<file path="config.mk">
export PLATFORM = ihp-sg13g2
export DESIGN_NAME = decode_queue
export DESIGN_NICKNAME = d
export VERILOG_FILES = /design/src/rtl/decode_pkg.sv /design/src/rtl/instr_class_decode.sv /design/src/rtl/decode_queue.sv
export SDC_FILE = /design/constraint.sdc
export NUM_CORES = 1
export LEC_CHECK = 0
export CORE_MARGIN = 22
export CORE_UTILIZATION = 30
export DETAILED_ROUTE_END_ITERATION = 10
export DONT_BUFFER_PORTS = 1
export GPL_TIMING_DRIVEN = 0
export SYNTH_ARGS = -nofsm -noshare
export SYNTH_HDL_FRONTEND = slang
export SYNTH_SLANG_ARGS = --single-unit
</file>
<file path="constraint.sdc">
create_clock -name clk_i -period 1.9 [get_ports clk_i]
set_clock_uncertainty 0.15 [all_clocks]
set_input_delay 0.095 -clock clk_i [delete_from_list [all_inputs] [get_ports clk_i]]
set_output_delay 0.095 -clock clk_i [all_outputs]
set_load 0.005 [all_outputs]
</file>
<file path="src/rtl/decode_pkg.sv">
// rtl/decode_pkg.sv - shared opcode constants and class bit indices for the decode queue
package decode_pkg;

  localparam logic [6:0] OPC_LOAD     = 7'b0000011;
  localparam logic [6:0] OPC_STORE    = 7'b0100011;
  localparam logic [6:0] OPC_BRANCH   = 7'b1100011;
  localparam logic [6:0] OPC_JAL      = 7'b1101111;
  localparam logic [6:0] OPC_JALR     = 7'b1100111;
  localparam logic [6:0] OPC_OP       = 7'b0110011;
  localparam logic [6:0] OPC_OP_IMM   = 7'b0010011;
  localparam logic [6:0] OPC_LUI      = 7'b0110111;
  localparam logic [6:0] OPC_AUIPC    = 7'b0010111;
  localparam logic [6:0] OPC_SYSTEM   = 7'b1110011;
  localparam logic [6:0] OPC_MISC_MEM = 7'b0001111;

  localparam logic [6:0] FUNCT7_MULDIV = 7'b0000001;

  localparam int CLS_EXEC     = 0;
  localparam int CLS_LSU      = 1;
  localparam int CLS_BRANCH   = 2;
  localparam int CLS_MUL      = 3;
  localparam int CLS_DIV      = 4;
  localparam int CLS_CSR      = 5;
  localparam int CLS_RD_VALID = 6;
  localparam int CLS_INVALID  = 7;

  localparam logic [31:0] NOP_INSTR = 32'h00000013;

endpackage

</file>
<file path="src/rtl/instr_class_decode.sv">
// rtl/instr_class_decode.sv - combinational RV32IM+Zicsr instruction class decoder
module instr_class_decode
  import decode_pkg::*;
#(
  parameter int SUPPORT_MULDIV = 1
) (
  input  logic [31:0] instr,
  output logic [7:0]  cls
);

  logic [6:0] opcode;
  logic [2:0] funct3;
  logic [6:0] funct7;
  logic [4:0] rd;
  logic       writes_rd;
  logic       unused_fields;

  assign opcode        = instr[6:0];
  assign rd            = instr[11:7];
  assign funct3        = instr[14:12];
  assign funct7        = instr[31:25];
  assign unused_fields = ^instr[24:15];

  // Map the major opcode to a single class bit and note whether rd is written
  always_comb begin
    cls       = '0;
    writes_rd = 1'b0;
    case (opcode)
      OPC_OP: begin
        if (funct7 == FUNCT7_MULDIV) begin
          if (SUPPORT_MULDIV != 0) begin
            cls[CLS_MUL] = ~funct3[2];
            cls[CLS_DIV] = funct3[2];
            writes_rd    = 1'b1;
          end else begin
            cls[CLS_INVALID] = 1'b1;
          end
        end else begin
          cls[CLS_EXEC] = 1'b1;
          writes_rd     = 1'b1;
        end
      end
      OPC_OP_IMM, OPC_LUI, OPC_AUIPC: begin
        cls[CLS_EXEC] = 1'b1;
        writes_rd     = 1'b1;
      end
      OPC_LOAD: begin
        cls[CLS_LSU] = 1'b1;
        writes_rd    = 1'b1;
      end
      OPC_STORE:  cls[CLS_LSU] = 1'b1;
      OPC_BRANCH: cls[CLS_BRANCH] = 1'b1;
      OPC_JAL, OPC_JALR: begin
        cls[CLS_BRANCH] = 1'b1;
        writes_rd       = 1'b1;
      end
      OPC_SYSTEM: begin
        // funct3 == 0 covers ECALL/EBREAK/MRET/WFI, which never write rd
        cls[CLS_CSR] = 1'b1;
        writes_rd    = (funct3 != 3'b000);
      end
      OPC_MISC_MEM: cls[CLS_CSR] = 1'b1;
      default:      cls[CLS_INVALID] = 1'b1;
    endcase
    cls[CLS_RD_VALID] = writes_rd && (rd != 5'd0);
  end

endmodule

</file>
<file path="src/rtl/decode_queue.sv">
// rtl/decode_queue.sv - splits fetch bundles into an in-order queue and presents decoded head entries
module decode_queue
  import decode_pkg::*;
#(
  parameter int FETCH_WIDTH       = 2,
  parameter int ISSUE_WIDTH       = 2,
  parameter int DEPTH             = 8,
  parameter int SUPPORT_MULDIV    = 1,
  parameter int DECODE_AT_ENQUEUE = 0
) (
  input  logic                     clk_i,
  input  logic                     rst_i,
  input  logic                     fetch_in_valid_i,
  input  logic [32*FETCH_WIDTH-1:0] fetch_in_instr_i,
  input  logic [FETCH_WIDTH-1:0]   fetch_in_pred_branch_i,
  input  logic                     fetch_in_fault_fetch_i,
  input  logic                     fetch_in_fault_page_i,
  input  logic [31:0]              fetch_in_pc_i,
  output logic                     fetch_in_accept_o,
  output logic [ISSUE_WIDTH-1:0]   fetch_out_valid_o,
  output logic [32*ISSUE_WIDTH-1:0] fetch_out_instr_o,
  output logic [32*ISSUE_WIDTH-1:0] fetch_out_pc_o,
  output logic [ISSUE_WIDTH-1:0]   fetch_out_fault_fetch_o,
  output logic [ISSUE_WIDTH-1:0]   fetch_out_fault_page_o,
  output logic [8*ISSUE_WIDTH-1:0] fetch_out_class_o,
  input  logic [ISSUE_WIDTH-1:0]   fetch_out_accept_i,
  input  logic                     branch_request_i,
  input  logic [31:0]              branch_pc_i
);

  localparam int PW = $clog2(DEPTH);
  localparam int CW = PW + 1;
  localparam logic [31:0] PC_MASK = ~32'(FETCH_WIDTH * 4 - 1);

  logic [PW-1:0] head_q, tail_q;
  logic [CW-1:0] count_q;

  logic [31:0] mem_instr [DEPTH];
  logic [31:0] mem_pc    [DEPTH];
  logic        mem_ff    [DEPTH];
  logic        mem_fp    [DEPTH];

  logic                   fault_any;
  logic                   push;
  logic                   blocked;
  int                     start_idx;
  logic [FETCH_WIDTH-1:0] slot_en;
  logic [CW-1:0]          push_num;
  logic [CW-1:0]          pushed_cnt;
  logic [CW-1:0]          pop_num;
  logic                   pop_run;
  logic [PW-1:0]          wr_idx   [FETCH_WIDTH];
  logic [PW-1:0]          rd_idx   [ISSUE_WIDTH];
  logic [7:0]             head_cls [ISSUE_WIDTH];
  logic                   unused_branch_pc;

  assign unused_branch_pc = ^branch_pc_i;
  assign fault_any  = fetch_in_fault_fetch_i | fetch_in_fault_page_i;
  assign fetch_in_accept_o = ((CW'(DEPTH) - count_q) >= CW'(FETCH_WIDTH)) | branch_request_i;
  assign push       = fetch_in_valid_i & fetch_in_accept_o & ~branch_request_i;
  assign pushed_cnt = push ? push_num : '0;

  // Select the contiguous run of slots from the start slot up to a fault or predicted-taken slot
  always_comb begin
    start_idx = int'((fetch_in_pc_i >> 2) & 32'(FETCH_WIDTH - 1));
    slot_en   = '0;
    push_num  = '0;
    blocked   = 1'b0;
    for (int j = 0; j < FETCH_WIDTH; j++) begin
      wr_idx[j] = tail_q + PW'(j) - PW'(start_idx);
      if (j >= start_idx && !blocked) begin
        slot_en[j] = 1'b1;
        push_num   = push_num + CW'(1);
        if (fault_any || fetch_in_pred_branch_i[j]) blocked = 1'b1;
      end
    end
  end

  // Write enabled slots into consecutive entries starting at the tail
  always_ff @(posedge clk_i) begin
    if (push) begin
      for (int j = 0; j < FETCH_WIDTH; j++) begin
        if (slot_en[j]) begin
          mem_instr[wr_idx[j]] <= fault_any ? 32'd0 : fetch_in_instr_i[32*j +: 32];
          mem_pc[wr_idx[j]]    <= (fetch_in_pc_i & PC_MASK) | 32'(j * 4);
          mem_ff[wr_idx[j]]    <= fetch_in_fault_fetch_i;
          mem_fp[wr_idx[j]]    <= fetch_in_fault_page_i;
        end
      end
    end
  end

  generate
    if (DECODE_AT_ENQUEUE != 0) begin : g_enq_decode
      logic [7:0] push_cls [FETCH_WIDTH];
      logic [7:0] mem_cls  [DEPTH];
      for (genvar j = 0; j < FETCH_WIDTH; j++) begin : g_slot
        instr_class_decode #(.SUPPORT_MULDIV(SUPPORT_MULDIV)) u_dec (
          .instr (fetch_in_instr_i[32*j +: 32]),
          .cls   (push_cls[j])
        );
      end
      // Store the class alongside the entry so the head only needs a read
      always_ff @(posedge clk_i) begin
        if (push) begin
          for (int j = 0; j < FETCH_WIDTH; j++) begin
            if (slot_en[j]) mem_cls[wr_idx[j]] <= push_cls[j];
          end
        end
      end
      // Fetch stored classes for the head slots
      always_comb begin
        for (int k = 0; k < ISSUE_WIDTH; k++) head_cls[k] = mem_cls[rd_idx[k]];
      end
    end else begin : g_head_decode
      for (genvar k = 0; k < ISSUE_WIDTH; k++) begin : g_slot
        instr_class_decode #(.SUPPORT_MULDIV(SUPPORT_MULDIV)) u_dec (
          .instr (mem_instr[rd_idx[k]]),
          .cls   (head_cls[k])
        );
      end
    end
  endgenerate

  // Present head entries, zeroing invalid slots, and count the leading accepted slots
  always_comb begin
    fetch_out_valid_o       = '0;
    fetch_out_instr_o       = '0;
    fetch_out_pc_o          = '0;
    fetch_out_fault_fetch_o = '0;
    fetch_out_fault_page_o  = '0;
    fetch_out_class_o       = '0;
    pop_num                 = '0;
    pop_run                 = 1'b1;
    for (int k = 0; k < ISSUE_WIDTH; k++) begin
      rd_idx[k] = head_q + PW'(k);
      if (count_q > CW'(k)) begin
        fetch_out_valid_o[k]       = 1'b1;
        fetch_out_instr_o[32*k +: 32] = mem_instr[rd_idx[k]];
        fetch_out_pc_o[32*k +: 32]    = mem_pc[rd_idx[k]];
        fetch_out_fault_fetch_o[k] = mem_ff[rd_idx[k]];
        fetch_out_fault_page_o[k]  = mem_fp[rd_idx[k]];
        // Faulted entries carry no meaningful instruction, so report no class
        if (!(mem_ff[rd_idx[k]] || mem_fp[rd_idx[k]]))
          fetch_out_class_o[8*k +: 8] = head_cls[k];
      end
      pop_run = pop_run & (count_q > CW'(k)) & fetch_out_accept_i[k];
      if (pop_run) pop_num = pop_num + CW'(1);
    end
  end

  // Advance pointers and occupancy; reset beats flush, flush discards push and pop
  always_ff @(posedge clk_i) begin
    if (rst_i || branch_request_i) begin
      head_q  <= '0;
      tail_q  <= '0;
      count_q <= '0;
    end else begin
      head_q  <= head_q + pop_num[PW-1:0];
      tail_q  <= tail_q + pushed_cnt[PW-1:0];
      count_q <= count_q + pushed_cnt - pop_num;
    end
  end

endmodule

</file>
==> results of run 1 <==
==> cell families (layout without fill, tap and decap cells) <==
group           Yosys count  in the layout  share of synthesized area, %
compound gates          743            743                          12.7
xor+xnor                 11             11                         0.276
buf+inv                 507           1250                          8.84
flops                   522            522                          44.2
mux                     558            558                          22.5
other cells               2            526                        0.0251
simple gates            780            780                          11.5
==> cell type report <==
| cell class | count | area, um^2 | share of cell area (%) |
|---|---|---|---|
| Multi-Input combinational cell | 2092 | 28500 | 34.0 |
| Clock buffer | 98 | 4450 | 5.31 |
| Sequential cell | 522 | 25600 | 30.6 |
| Tie cell | 526 | 3820 | 4.56 |
| Buffer | 363 | 6790 | 8.11 |
| Timing Repair Buffer | 673 | 13900 | 16.6 |
| Inverter | 116 | 700 | 0.837 |
==> timing repair <==
item / in CTS / in global routing
setup endpoints to repair: 633 / 630
hold buffers: 102 / 2
resized for setup: 1094 / 437
pin swaps: 99 / 137
setup buffers: 220 / 140
hold endpoints to repair: 511 / 16
==> power by group <==
| part | internal (uW) | switching [uW] |
|---|---|---|
| Clock | 7480 | 3850 |
| Sequential | 16000 | 460 |
| Combinational | 3250 | 3370 |
==> final timing paths <==
check / end / from
setup / recovery: fetch_out_class_o[14] / head_q[1]
hold / removal: tail_q[1] / fetch_in_pc_i[2]
setup reg to reg: mem_instr[7][31] / count_q[2]
hold reg to reg: mem_instr[7][23] / mem_instr[7][23]
==> state kept, by name (all words and copies together) (netlist names) <==
name and count:
mem_fp 8, head_q 3, count_q 4, mem_instr 256
tail_q 3, mem_ff 8, mem_pc 240
==> synthesized netlist by cell type (all sizes together) (21+ instances only) <==
library cell / number / share of area (%)
a21oi: 176 / 2.8
a22oi: 272 / 5.1
and2: 176 / 2.8
buf: 391 / 7.7
dfrbpq: 522 / 44
inv: 116 / 1.1
mux2: 414 / 13
mux4: 144 / 9.5
nand2: 235 / 3.0
nand2b: 106 / 1.7
nand3: 25 / 0.39
nor2: 134 / 1.7
nor2b: 21 / 0.33
o21ai: 276 / 4.3
or2: 21 / 0.33
==> metrics by stage <==
stage,hold slack (ns),setup TNS [ns]
after floorplan,0.0993,0
after CTS,0.0171,-112.61
after detailed placement,0.117,-433.08
after global placement,0.117,-36.74
after global routing,0.0657,-171.28
final,0.0759,-112.54
==> worst max-delay path, stage by stage, from the launching register on <==
cell	delay, ns
dfrbpq_2	0.21
buf_16	0.09
buf_16	0.07
buf_16	0.06
buf_16	0.06
buf_16	0.06
buf_16	0.07
mux2_1	0.20
a221oi_1	0.28
nand3_1	0.35
o21ai_1	0.16
nor2b_2	0.13
a221oi_1	0.11
==> cells in the final DEF (no fill, tap or decap), types with 3 or more instances in the layout <==
cell type,count
o21ai_1,276
tielo,4
buf_8,202
mux2_1,403
mux2_2,11
nand3_1,25
and2_1,164
nand2b_1,105
nor2_1,33
and3_1,7
dlygate4sd3_1,102
or3_1,7
nor2b_1,11
buf_16,309
nor3_1,6
and2_2,12
and4_1,3
nor3_2,14
inv_1,109
or2_1,20
a221oi_1,15
xnor2_1,9
a22oi_1,272
a21o_1,3
a21oi_1,66
mux4_1,144
dfrbpq_1,516
nor4_2,12
nand4_1,6
buf_1,321
buf_4,97
nand3b_1,5
nor2_2,101
nand2_1,188
a21oi_2,110
nor2b_2,10
dfrbpq_2,6
nand2_2,47
buf_2,103
tiehi,522
==> per-layer routing <==
layer	routed length [um]	GRT usage [%]	part of all wire [%]
Metal5	2690	0.266	1.2
Metal4	24600	1.47	11
Metal3	94000	18.1	43
Metal2	95800	25.1	44
==> summary.md, run 1 <==
| Metric | Value |
|---|---|
| Ratio of cells with drive above 1 in the final layout | `a little under a quarter` |
| P&R area growth vs syn | `44.8%` |
| Leakage | `7.61 uW` |
| # diodes | `0` |
| Synth Instances | `between 3,000 and 4,000` |
| Die height | `about 480 um` |
| Worst-path maximum fanout | `5` |
| Ys Warns | `1` |
| Final Max Slew Viols | `0` |
| #FFs+latches synth | `approximately 520` |
| R2R setup slack | `-0.30 ns` |
| Wire per inst | `49.4 um` |
| Violated checks | `max-fanout violations, negative setup slack` |
| Final ANT Viol Nets | `0` |
| Largest net degree at the start of global routing | `17` |
| Clock buffer depth | `3` |
| Worst skew pair latency | `0.35 ns` |
| Power consumption | `34,500 uW` |
| Site Rows | `115` |
| Hold-critical path depth | `5` |
| DPL Wire Length | `157,000 um` |
| H-tree depth | `4` |
| Netlist Area Pre-Place | `57,800 um^2` |
| Dpl ws | `-1.98 ns` |
| Die ar. | `233,000 um^2` |
| Mapped Avg Cell Area | `approximately 19 um^2` |
| Non-filler instance count after layout | `4,390` |
| Iteration-0 DRC Markers | `3,072` |
| CP arrival | `2.21 ns` |
| Post-DP Area | `about 63,000 um^2` |
| Vias in the first global route | `28,800` |
| Num CTS Buffers | `83` |
| Fin worst setup slack | `-0.559 ns` |
| Final Hold Vio Count | `0` |
| Core Region | `191,000 um^2` |
| NumNets Final | `4,515` |
| GP Congestion | `approximately 0.53` |
| CTS clock-pin slew for the worst setup and hold paths | `0.03 ns` |
| Max Cap Viol | `0` |
| Num Clock Sinks | `522` |
| Max_slew headroom | `~80%` |
| Final Util | `between 40 and 50%` |
| Port Buffer Count | `0` |
| Drt pass-1 iters | `5` |
| Global-route wire length before repair | `278,000 um` |
| Outcome | `finished with violations` |
| Tmin final | `2.46 ns` |
| Placed Instances | `3,890` |
| Tap Cells | `0` |
| Num ports | `slightly below 300` |
| Crit path kind | `reg -> out` |
| Startpoint types | `flop` |
| Worst VDD drop | `29.3 mV` |
| CP endpoint kind | `output pin` |
| Fill cells | `~11,000` |
| Hold Path Class | `in -> reg` |
| Slew of the pin with the lowest slew margin | `0.544 ns` |
| Root Buffer | `buf_16` |
| Power Dens Cells | `412 nW/um^2` |
| Final setup fails | `589` |
| Drt drc | `0` |
| Initial Util | `30.3%` |
| Fmax | `407 MHz` |
| Post-route cell area | `83,700 um^2` |
| GRT Resource Usage Total | `between 10 and 15%` |
| Via Count | `31,000` |
| Max-fanout violation count | `1` |
| Yosys cell types | `39` |
| Routed vias/inst | `7.07` |
| WP data required | `1.65 ns` |
| Main flop type after synthesis | `dfrbpq_1` |
| R2r worst-path depth | `19` |
| Seq/Total Area, Yosys | `about 44%` |
| Initial antenna violation count | `2` |
| Die X | `483 um` |
| Fin crit share | `129%` |
| RSZ-0062 raised after global routing | `yes` |
| GRT overflow | `0` |
| Post-Route WL | `217,000 um` |
| TritonCTS clock tree | `done` |
(Power assumes the default switching activity.)
==> inputs of run 2 (changes only) <==
--- a/config.mk
+++ b/config.mk
@@ -6,10 +6,11 @@
 export NUM_CORES = 1
 export LEC_CHECK = 0
 export CORE_MARGIN = 22
-export CORE_UTILIZATION = 30
+export CORE_UTILIZATION = 50
 export DETAILED_ROUTE_END_ITERATION = 10
 export DONT_BUFFER_PORTS = 1
-export GPL_TIMING_DRIVEN = 0
+export PLACE_DENSITY = 0.67
 export SYNTH_ARGS = -nofsm -noshare
 export SYNTH_HDL_FRONTEND = slang
 export SYNTH_SLANG_ARGS = --single-unit
+export TNS_END_PERCENT = 100
==> summary.md, run 2 (synthesis gave the netlist of run 1 again) <==
| Metric | Value |
|---|---|
| Outcome | `finished with violations` |
| Violated checks | `max-fanout violations, negative setup slack` |
| Die X | `384 um (-20%)` |
| Via Count | `28,100 (-9.4%)` |
| Worst VDD drop | `7.04 mV (-76%)` |
| GRT Resource Usage Total | `12.8% (+1.8 points)` |
| H-tree depth | `4 (unchanged)` |
| Drt drc | `0 (unchanged)` |
| Worst skew pair latency | `0.34 ns (about the same)` |
| TNS Setup | `-14.72 ns (+97.82 ns)` |
| GRT overflow | `0 (unchanged)` |
| Final setup fails | `329 (-44%)` |
| CP top delay family | `buffers and inverters` |
| DPL Wire Length | `113,000 um (-28%)` |
| Buf/Inv on CP | `5 (-1)` |
| Most frequent cells in the layout | `tiehi (522), dfrbpq_1 (517), mux2_1 (405), o21ai_1 (276), a22oi_1 (272)` |
| CP endpoint kind | `output pin` |
| Ratio of cells with drive above 1 in the final layout | `19.6% (-4.1 points)` |
| Max Cap Viol | `0 (unchanged)` |
| Wire per inst | `37.2 um (-25%)` |
| Port Buffer Count | `0 (unchanged)` |
| Die ar. | `147,000 um^2 (-37%)` |
| Worst Setup SP | `head_q[1]` |
| Crit path capture | `fetch_out_class_o[14]` |
| Hold Path Class | `in -> out` |
| Fmax | `449 MHz (+10%)` |
| Drt pass-1 iters | `7 (+2)` |
| P&R area growth vs syn | `32.6%` |
| Leakage | `3.07 uW (-60%)` |
| Num ports | `289 (unchanged)` |
| Tmin final | `2.23 ns (-0.232 ns)` |
| Crit path kind | `reg -> out` |
| Fin worst setup slack | `-0.327 ns (+0.232 ns)` |
| Post-Route WL | `156,000 um (-28%)` |
| Initial antenna violation count | `3 (+1)` |
| Commonest non-fill, non-tap cell in the layout | `tiehi` |
| Clock buffer depth | `3 (unchanged)` |
| Iteration-0 DRC Markers | `2,236 (-27%)` |
| GP Congestion | `0.542 (+1.3%)` |
| Initial Util | `50.6% (+20 points)` |
| Largest net degree at the start of global routing | `17 (unchanged)` |
| Startpoint types | `flop` |
| WP data required | `1.65 ns (about the same)` |
| Crit-path cells | `buf_8, buf_1, nand2_2, xnor2_1, buf_2, buf_8, mux4_1, mux2_2, o21ai_1, nor2b_1, a221oi_1, buf_2` |
| Crit path max-delay cell type | `mux2_2` |
| Tap Cells | `0 (unchanged)` |
| Root Buffer | `buf_16` |
| Final Util | `67.0% (+23 points)` |
| Num Clock Sinks | `522 (unchanged)` |
| Max_slew headroom | `85.8% (+7.5 points)` |
| Routed vias/inst | `6.71 (-5.1%)` |
| R2R setup slack | `-0.11 ns (+0.19 ns)` |
| Die height | `384 um (-20%)` |
| FF-to-FF Start | `count_q[2]` |
| WP depth | `12 (unchanged)` |
| Final ANT Viol Nets | `0 (unchanged)` |
| Core Region | `114,000 um^2 (-40%)` |
| Max-fanout violation count | `1 (unchanged)` |
| Largest register FFs | `256 (unchanged)` |
| Fin crit share | `117% (-12 points)` |
| Reg2reg end | `mem_instr[7][0]` |
| TritonCTS clock tree | `done` |
| Vias in the first global route | `26,900 (-6.7%)` |
| CTS clock-pin slew for the worst setup and hold paths | `0.02 ns (about the same)` |
| Global-route wire length before repair | `217,000 um (-22%)` |
| Power Dens Cells | `430 nW/um^2 (+4.5%)` |
| Num CTS Buffers | `83 (unchanged)` |
| CP peak stage delay | `0.22 ns (-0.13 ns)` |
| R2r worst-path depth | `13 (-6)` |
| Final Hold Vio Count | `0 (unchanged)` |
| Worst-path maximum fanout | `6 (+1)` |
| CP arrival | `1.98 ns (-0.23 ns)` |
| Site Rows | `89 (-23%)` |
| Final Max Slew Viols | `0 (unchanged)` |
| NumNets Final | `4,315 (-4.4%)` |
| Slew of the pin with the lowest slew margin | `0.355 ns (-0.188 ns)` |
| RSZ-0062 raised after global routing | `yes` |
run 2: how the worst min path moves through the flow:
stage	startpoint	end	slack, ns	cells after the start
finish	branch_request_i	fetch_in_accept_o	0.11	1
detailed placement	fetch_in_pc_i[13]	mem_pc[4][11]	0.08	1
CTS	fetch_in_fault_fetch_i	mem_instr[6][0]	0.003	5
global placement	fetch_in_pc_i[27]	mem_pc[4][25]	0.08	1
floorplan	branch_request_i	fetch_in_accept_o	0.1	1
global route	fetch_in_fault_fetch_i	mem_instr[6][0]	0.09	6
run 2: metrics by stage:
step | instances | hold WS, ns | area, um^2 | setup WS, ns | total power (uW)
detailed placement | 3804 | 0.0809 | 62700 | -0.176 | 20700
finish | 4191 | 0.112 | 76600 | -0.327 | 33000
CTS | 4077 | 0.00251 | 71600 | -0.316 | 32500
global placement | 3803 | 0.0803 | 62700 | -0.137 | 20500
floorplan | 3647 | 0.0993 | 61600 | 0.296 | 19500
global route | 4191 | 0.0894 | 76600 | -0.498 | 33800
run 2: what timing repair did:
action,CTS,global route
hold buffers,103,0
setup endpoints to repair,368,591
setup buffers,108,139
hold endpoints to repair,517,0
pin swaps,47,111
gates resized for setup,400,509
run 2: layout make-up:
| cell class | count | area [um^2] |
|---|---|---|
| clock buffers | 98 | 4450 |
| tie cells | 526 | 3820 |
| repair buffers | 836 | 14000 |
| diodes | 1 | 5.44 |
| flip-flops and latches | 522 | 25600 |
| inverters | 116 | 713 |
| multi-input cells | 2092 | 28100 |
| fillers | 5032 | 37700 |
run 2: per-layer routing:
metal / wire length (um) / up-vias / global-route usage [%]
Metal1: - / 13300 / -
Metal2: 78900 / 13400 / 32.0
Metal3: 65600 / 1406 / 19.9
Metal4: 10900 / 29 / 0.605
Metal5: 492 / - / 0.0367
run 2: report_power, final:
| group | internal [uW] | total, uW | switching, uW |
|---|---|---|---|
| logic | 2730 | 5380 | 2650 |
| clock network | 7480 | 11100 | 3640 |
| registers | 16000 | 16500 | 442 |
==> inputs of run 3 (changes only) <==
--- a/config.mk
+++ b/config.mk
@@ -6,10 +6,10 @@
 export NUM_CORES = 1
 export LEC_CHECK = 0
 export CORE_MARGIN = 22
-export CORE_UTILIZATION = 50
+export CORE_UTILIZATION = 54
 export DETAILED_ROUTE_END_ITERATION = 10
 export DONT_BUFFER_PORTS = 1
-export PLACE_DENSITY = 0.67
+export PLACE_DENSITY = 0.72
 export SYNTH_ARGS = -nofsm -noshare
 export SYNTH_HDL_FRONTEND = slang
 export SYNTH_SLANG_ARGS = --single-unit
==> summary.md, run 3 (synthesis gave the netlist of run 1 again) <==
| Metric | Value |
|---|---|
| Outcome | `finished with violations` |
| Violated checks | `max-fanout violations, negative setup slack` |
| Final Max Slew Viols | `0 (unchanged)` |
| Fmax | `453 MHz (+0.84%)` |
| Final setup fails | `28 (-91%)` |
| Power consumption | `33,000 uW (about the same)` |
| Ratio of cells with drive above 1 in the final layout | `17.2% (-2.5 points)` |
| Metal3 Routed Length | `66,800 um (+1.9%)` |
| Die height | `371 um (-3.3%)` |
| Num Clock Sinks | `522 (unchanged)` |
| RSZ-0062 raised after global routing | `yes` |
| Power Dens Cells | `451 nW/um^2 (+4.8%)` |
| WP data required | `1.65 ns (about the same)` |
| Fin crit share | `116% (-0.97 points)` |
| Largest net degree at the start of global routing | `17 (unchanged)` |
| Iteration-0 DRC Markers | `2,105 (-5.9%)` |
| GRT Resource Usage Total | `13.9% (+1.1 points)` |
| Post-Route WL | `155,000 um (-0.78%)` |
| Largest register FFs | `256 (unchanged)` |
| Worst-path maximum fanout | `6 (unchanged)` |
| Slew of the pin with the lowest slew margin | `0.333 ns (-0.0227 ns)` |
| Vias in the first global route | `27,300 (+1.6%)` |
| Fill cells | `4,574 (-9.1%)` |
| Clock buffer depth | `3 (unchanged)` |
| Startpoint types | `flop` |
| Leakage | `2.72 uW (-11%)` |
| Worst VDD drop | `14.9 mV (+110%)` |
| CP arrival | `1.96 ns (-0.02 ns)` |
| Core Region | `106,000 um^2 (-7.1%)` |
| Max-fanout violation count | `1 (unchanged)` |
| Wire per inst | `37.7 um (+1.3%)` |
| # diodes | `0 (-1)` |
| Worst skew pair latency | `0.34 ns (about the same)` |
| NumNets Final | `4,228 (-2.0%)` |
| CTS clock-pin slew for the worst setup and hold paths | `0.03 ns (about the same)` |
| Global-route track usage on Metal3 | `21.9% (+2.0 points)` |
| Final Hold Vio Count | `0 (unchanged)` |
| Max Cap Viol | `0 (unchanged)` |
| Final ANT Viol Nets | `0 (unchanged)` |
| TNS Setup | `-3.94 ns (+10.78 ns)` |
| H-tree depth | `4 (unchanged)` |
| Final Util | `68.8% (+1.7 points)` |
| Via Count | `28,100 (-0.12%)` |
| GP Congestion | `0.541 (-0.15%)` |
| DPL Wire Length | `114,000 um (+1.1%)` |
| Routed vias/inst | `6.84 (+2.0%)` |
| Drt pass-1 iters | `5 (-2)` |
| Initial Util | `54.4% (+3.8 points)` |
| Root Buffer | `buf_16` |
| Global-route wire length before repair | `220,000 um (+1.0%)` |
| Num ports | `289 (unchanged)` |
| Commonest non-fill, non-tap cell in the layout | `tiehi` |
| Num CTS Buffers | `83 (unchanged)` |
| TritonCTS clock tree | `done` |
| Post-DP Area | `62,400 um^2 (-0.47%)` |
| Sum of routed wire segments on Metal2 | `75,600 um (-4.2%)` |
| Initial antenna violation count | `1 (-2)` |
| Post-route cell area | `73,100 um^2 (-4.7%)` |
| Site Rows | `86 (-3.4%)` |
| Crit path kind | `reg -> out` |
| Die ar. | `138,000 um^2 (-6.6%)` |
| Hold Path Class | `in -> reg` |
| Tmin final | `2.21 ns (-0.0185 ns)` |
| CP endpoint kind | `output pin` |
| Tap Cells | `0 (unchanged)` |
| GR peak layer | `Metal2` |
| Die X | `371 um (-3.3%)` |
| Max_slew headroom | `86.7% (+0.91 points)` |
| Fin worst setup slack | `-0.309 ns (+0.0185 ns)` |
| Metal2 usage | `33.9% (+1.9 points)` |
| Drt drc | `0 (unchanged)` |
| GRT overflow | `0 (unchanged)` |
| WHS | `0.0768 ns (-0.0355 ns)` |
| Metal4 usage | `1.26% (+0.65 points)` |
| Port Buffer Count | `0 (unchanged)` |
| DR WL Metal4 | `12,100 um (+11%)` |
| P&R area growth vs syn | `26.4%` |
| Most frequent cells in the layout | `tiehi (522), dfrbpq_1 (516), mux2_1 (407), o21ai_1 (276), a22oi_1 (272)` |
[run 3: final timing paths]
path                          from  cells after the start               endpoint  slack (ns)
setup / recovery         head_q[0]                     11  fetch_out_class_o[11]       -0.31
hold / removal    fetch_in_valid_i                      6           mem_pc[6][0]        0.08
setup reg to reg        count_q[1]                      9       mem_instr[1][28]        0.04
hold reg to reg   mem_instr[3][20]                      2       mem_instr[3][20]        0.13
[run 3: layout make-up]
| type | count | area [um^2] | share of cell area (%) |
|---|---|---|---|
| Inverter | 116 | 695 | 0.951 |
| Clock buffer | 98 | 4450 | 6.08 |
| Multi-Input combinational cell | 2092 | 27900 | 38.1 |
| Sequential cell | 522 | 25600 | 35.0 |
| Tie cell | 526 | 3820 | 5.23 |
| Timing Repair Buffer | 749 | 10600 | 14.6 |
[run 3: critical path, cell delays in order, from the launching register on]
cell	delay, ns
dfrbpq_2	0.19
buf_8	0.09
buf_16	0.08
buf_16	0.07
buf_16	0.07
mux4_1	0.27
nand4_1	0.21
nor4_2	0.18
o21ai_1	0.12
buf_8	0.11
nor4_2	0.12
buf_2	0.12
[run 3: where the power goes]
part / total [uW] / switching (uW) / internal, uW
Sequential: 16500 / 429 / 16000
Clock: 11100 / 3660 / 7480
Combinational: 5360 / 2690 / 2670
Total: 33000 / 6780 / 26200
[run 3: through the flow]
step / worst slack [ns] / cells
after floorplan: 0.296 / 3647
after global placement: -0.0903 / 3797
after detailed placement: -0.115 / 3799
after CTS: -0.325 / 4064
after global routing: -0.422 / 4103
final: -0.309 / 4103
[run 3: layer usage]
metal | part of all wire (%) | up-vias
Metal4 | 7.8 | 20
Metal3 | 43 | 1547
Metal5 | 0.090 | -
Metal2 | 49 | 13400
Metal1 | - | 13100
[run 3: timing repair]
item,CTS,global route
hold buffers,102,0
setup buffers,75,65
pin swaps,34,69
hold endpoints to repair,518,0
endpoints found under the setup margin,233,484
resized for setup,328,283
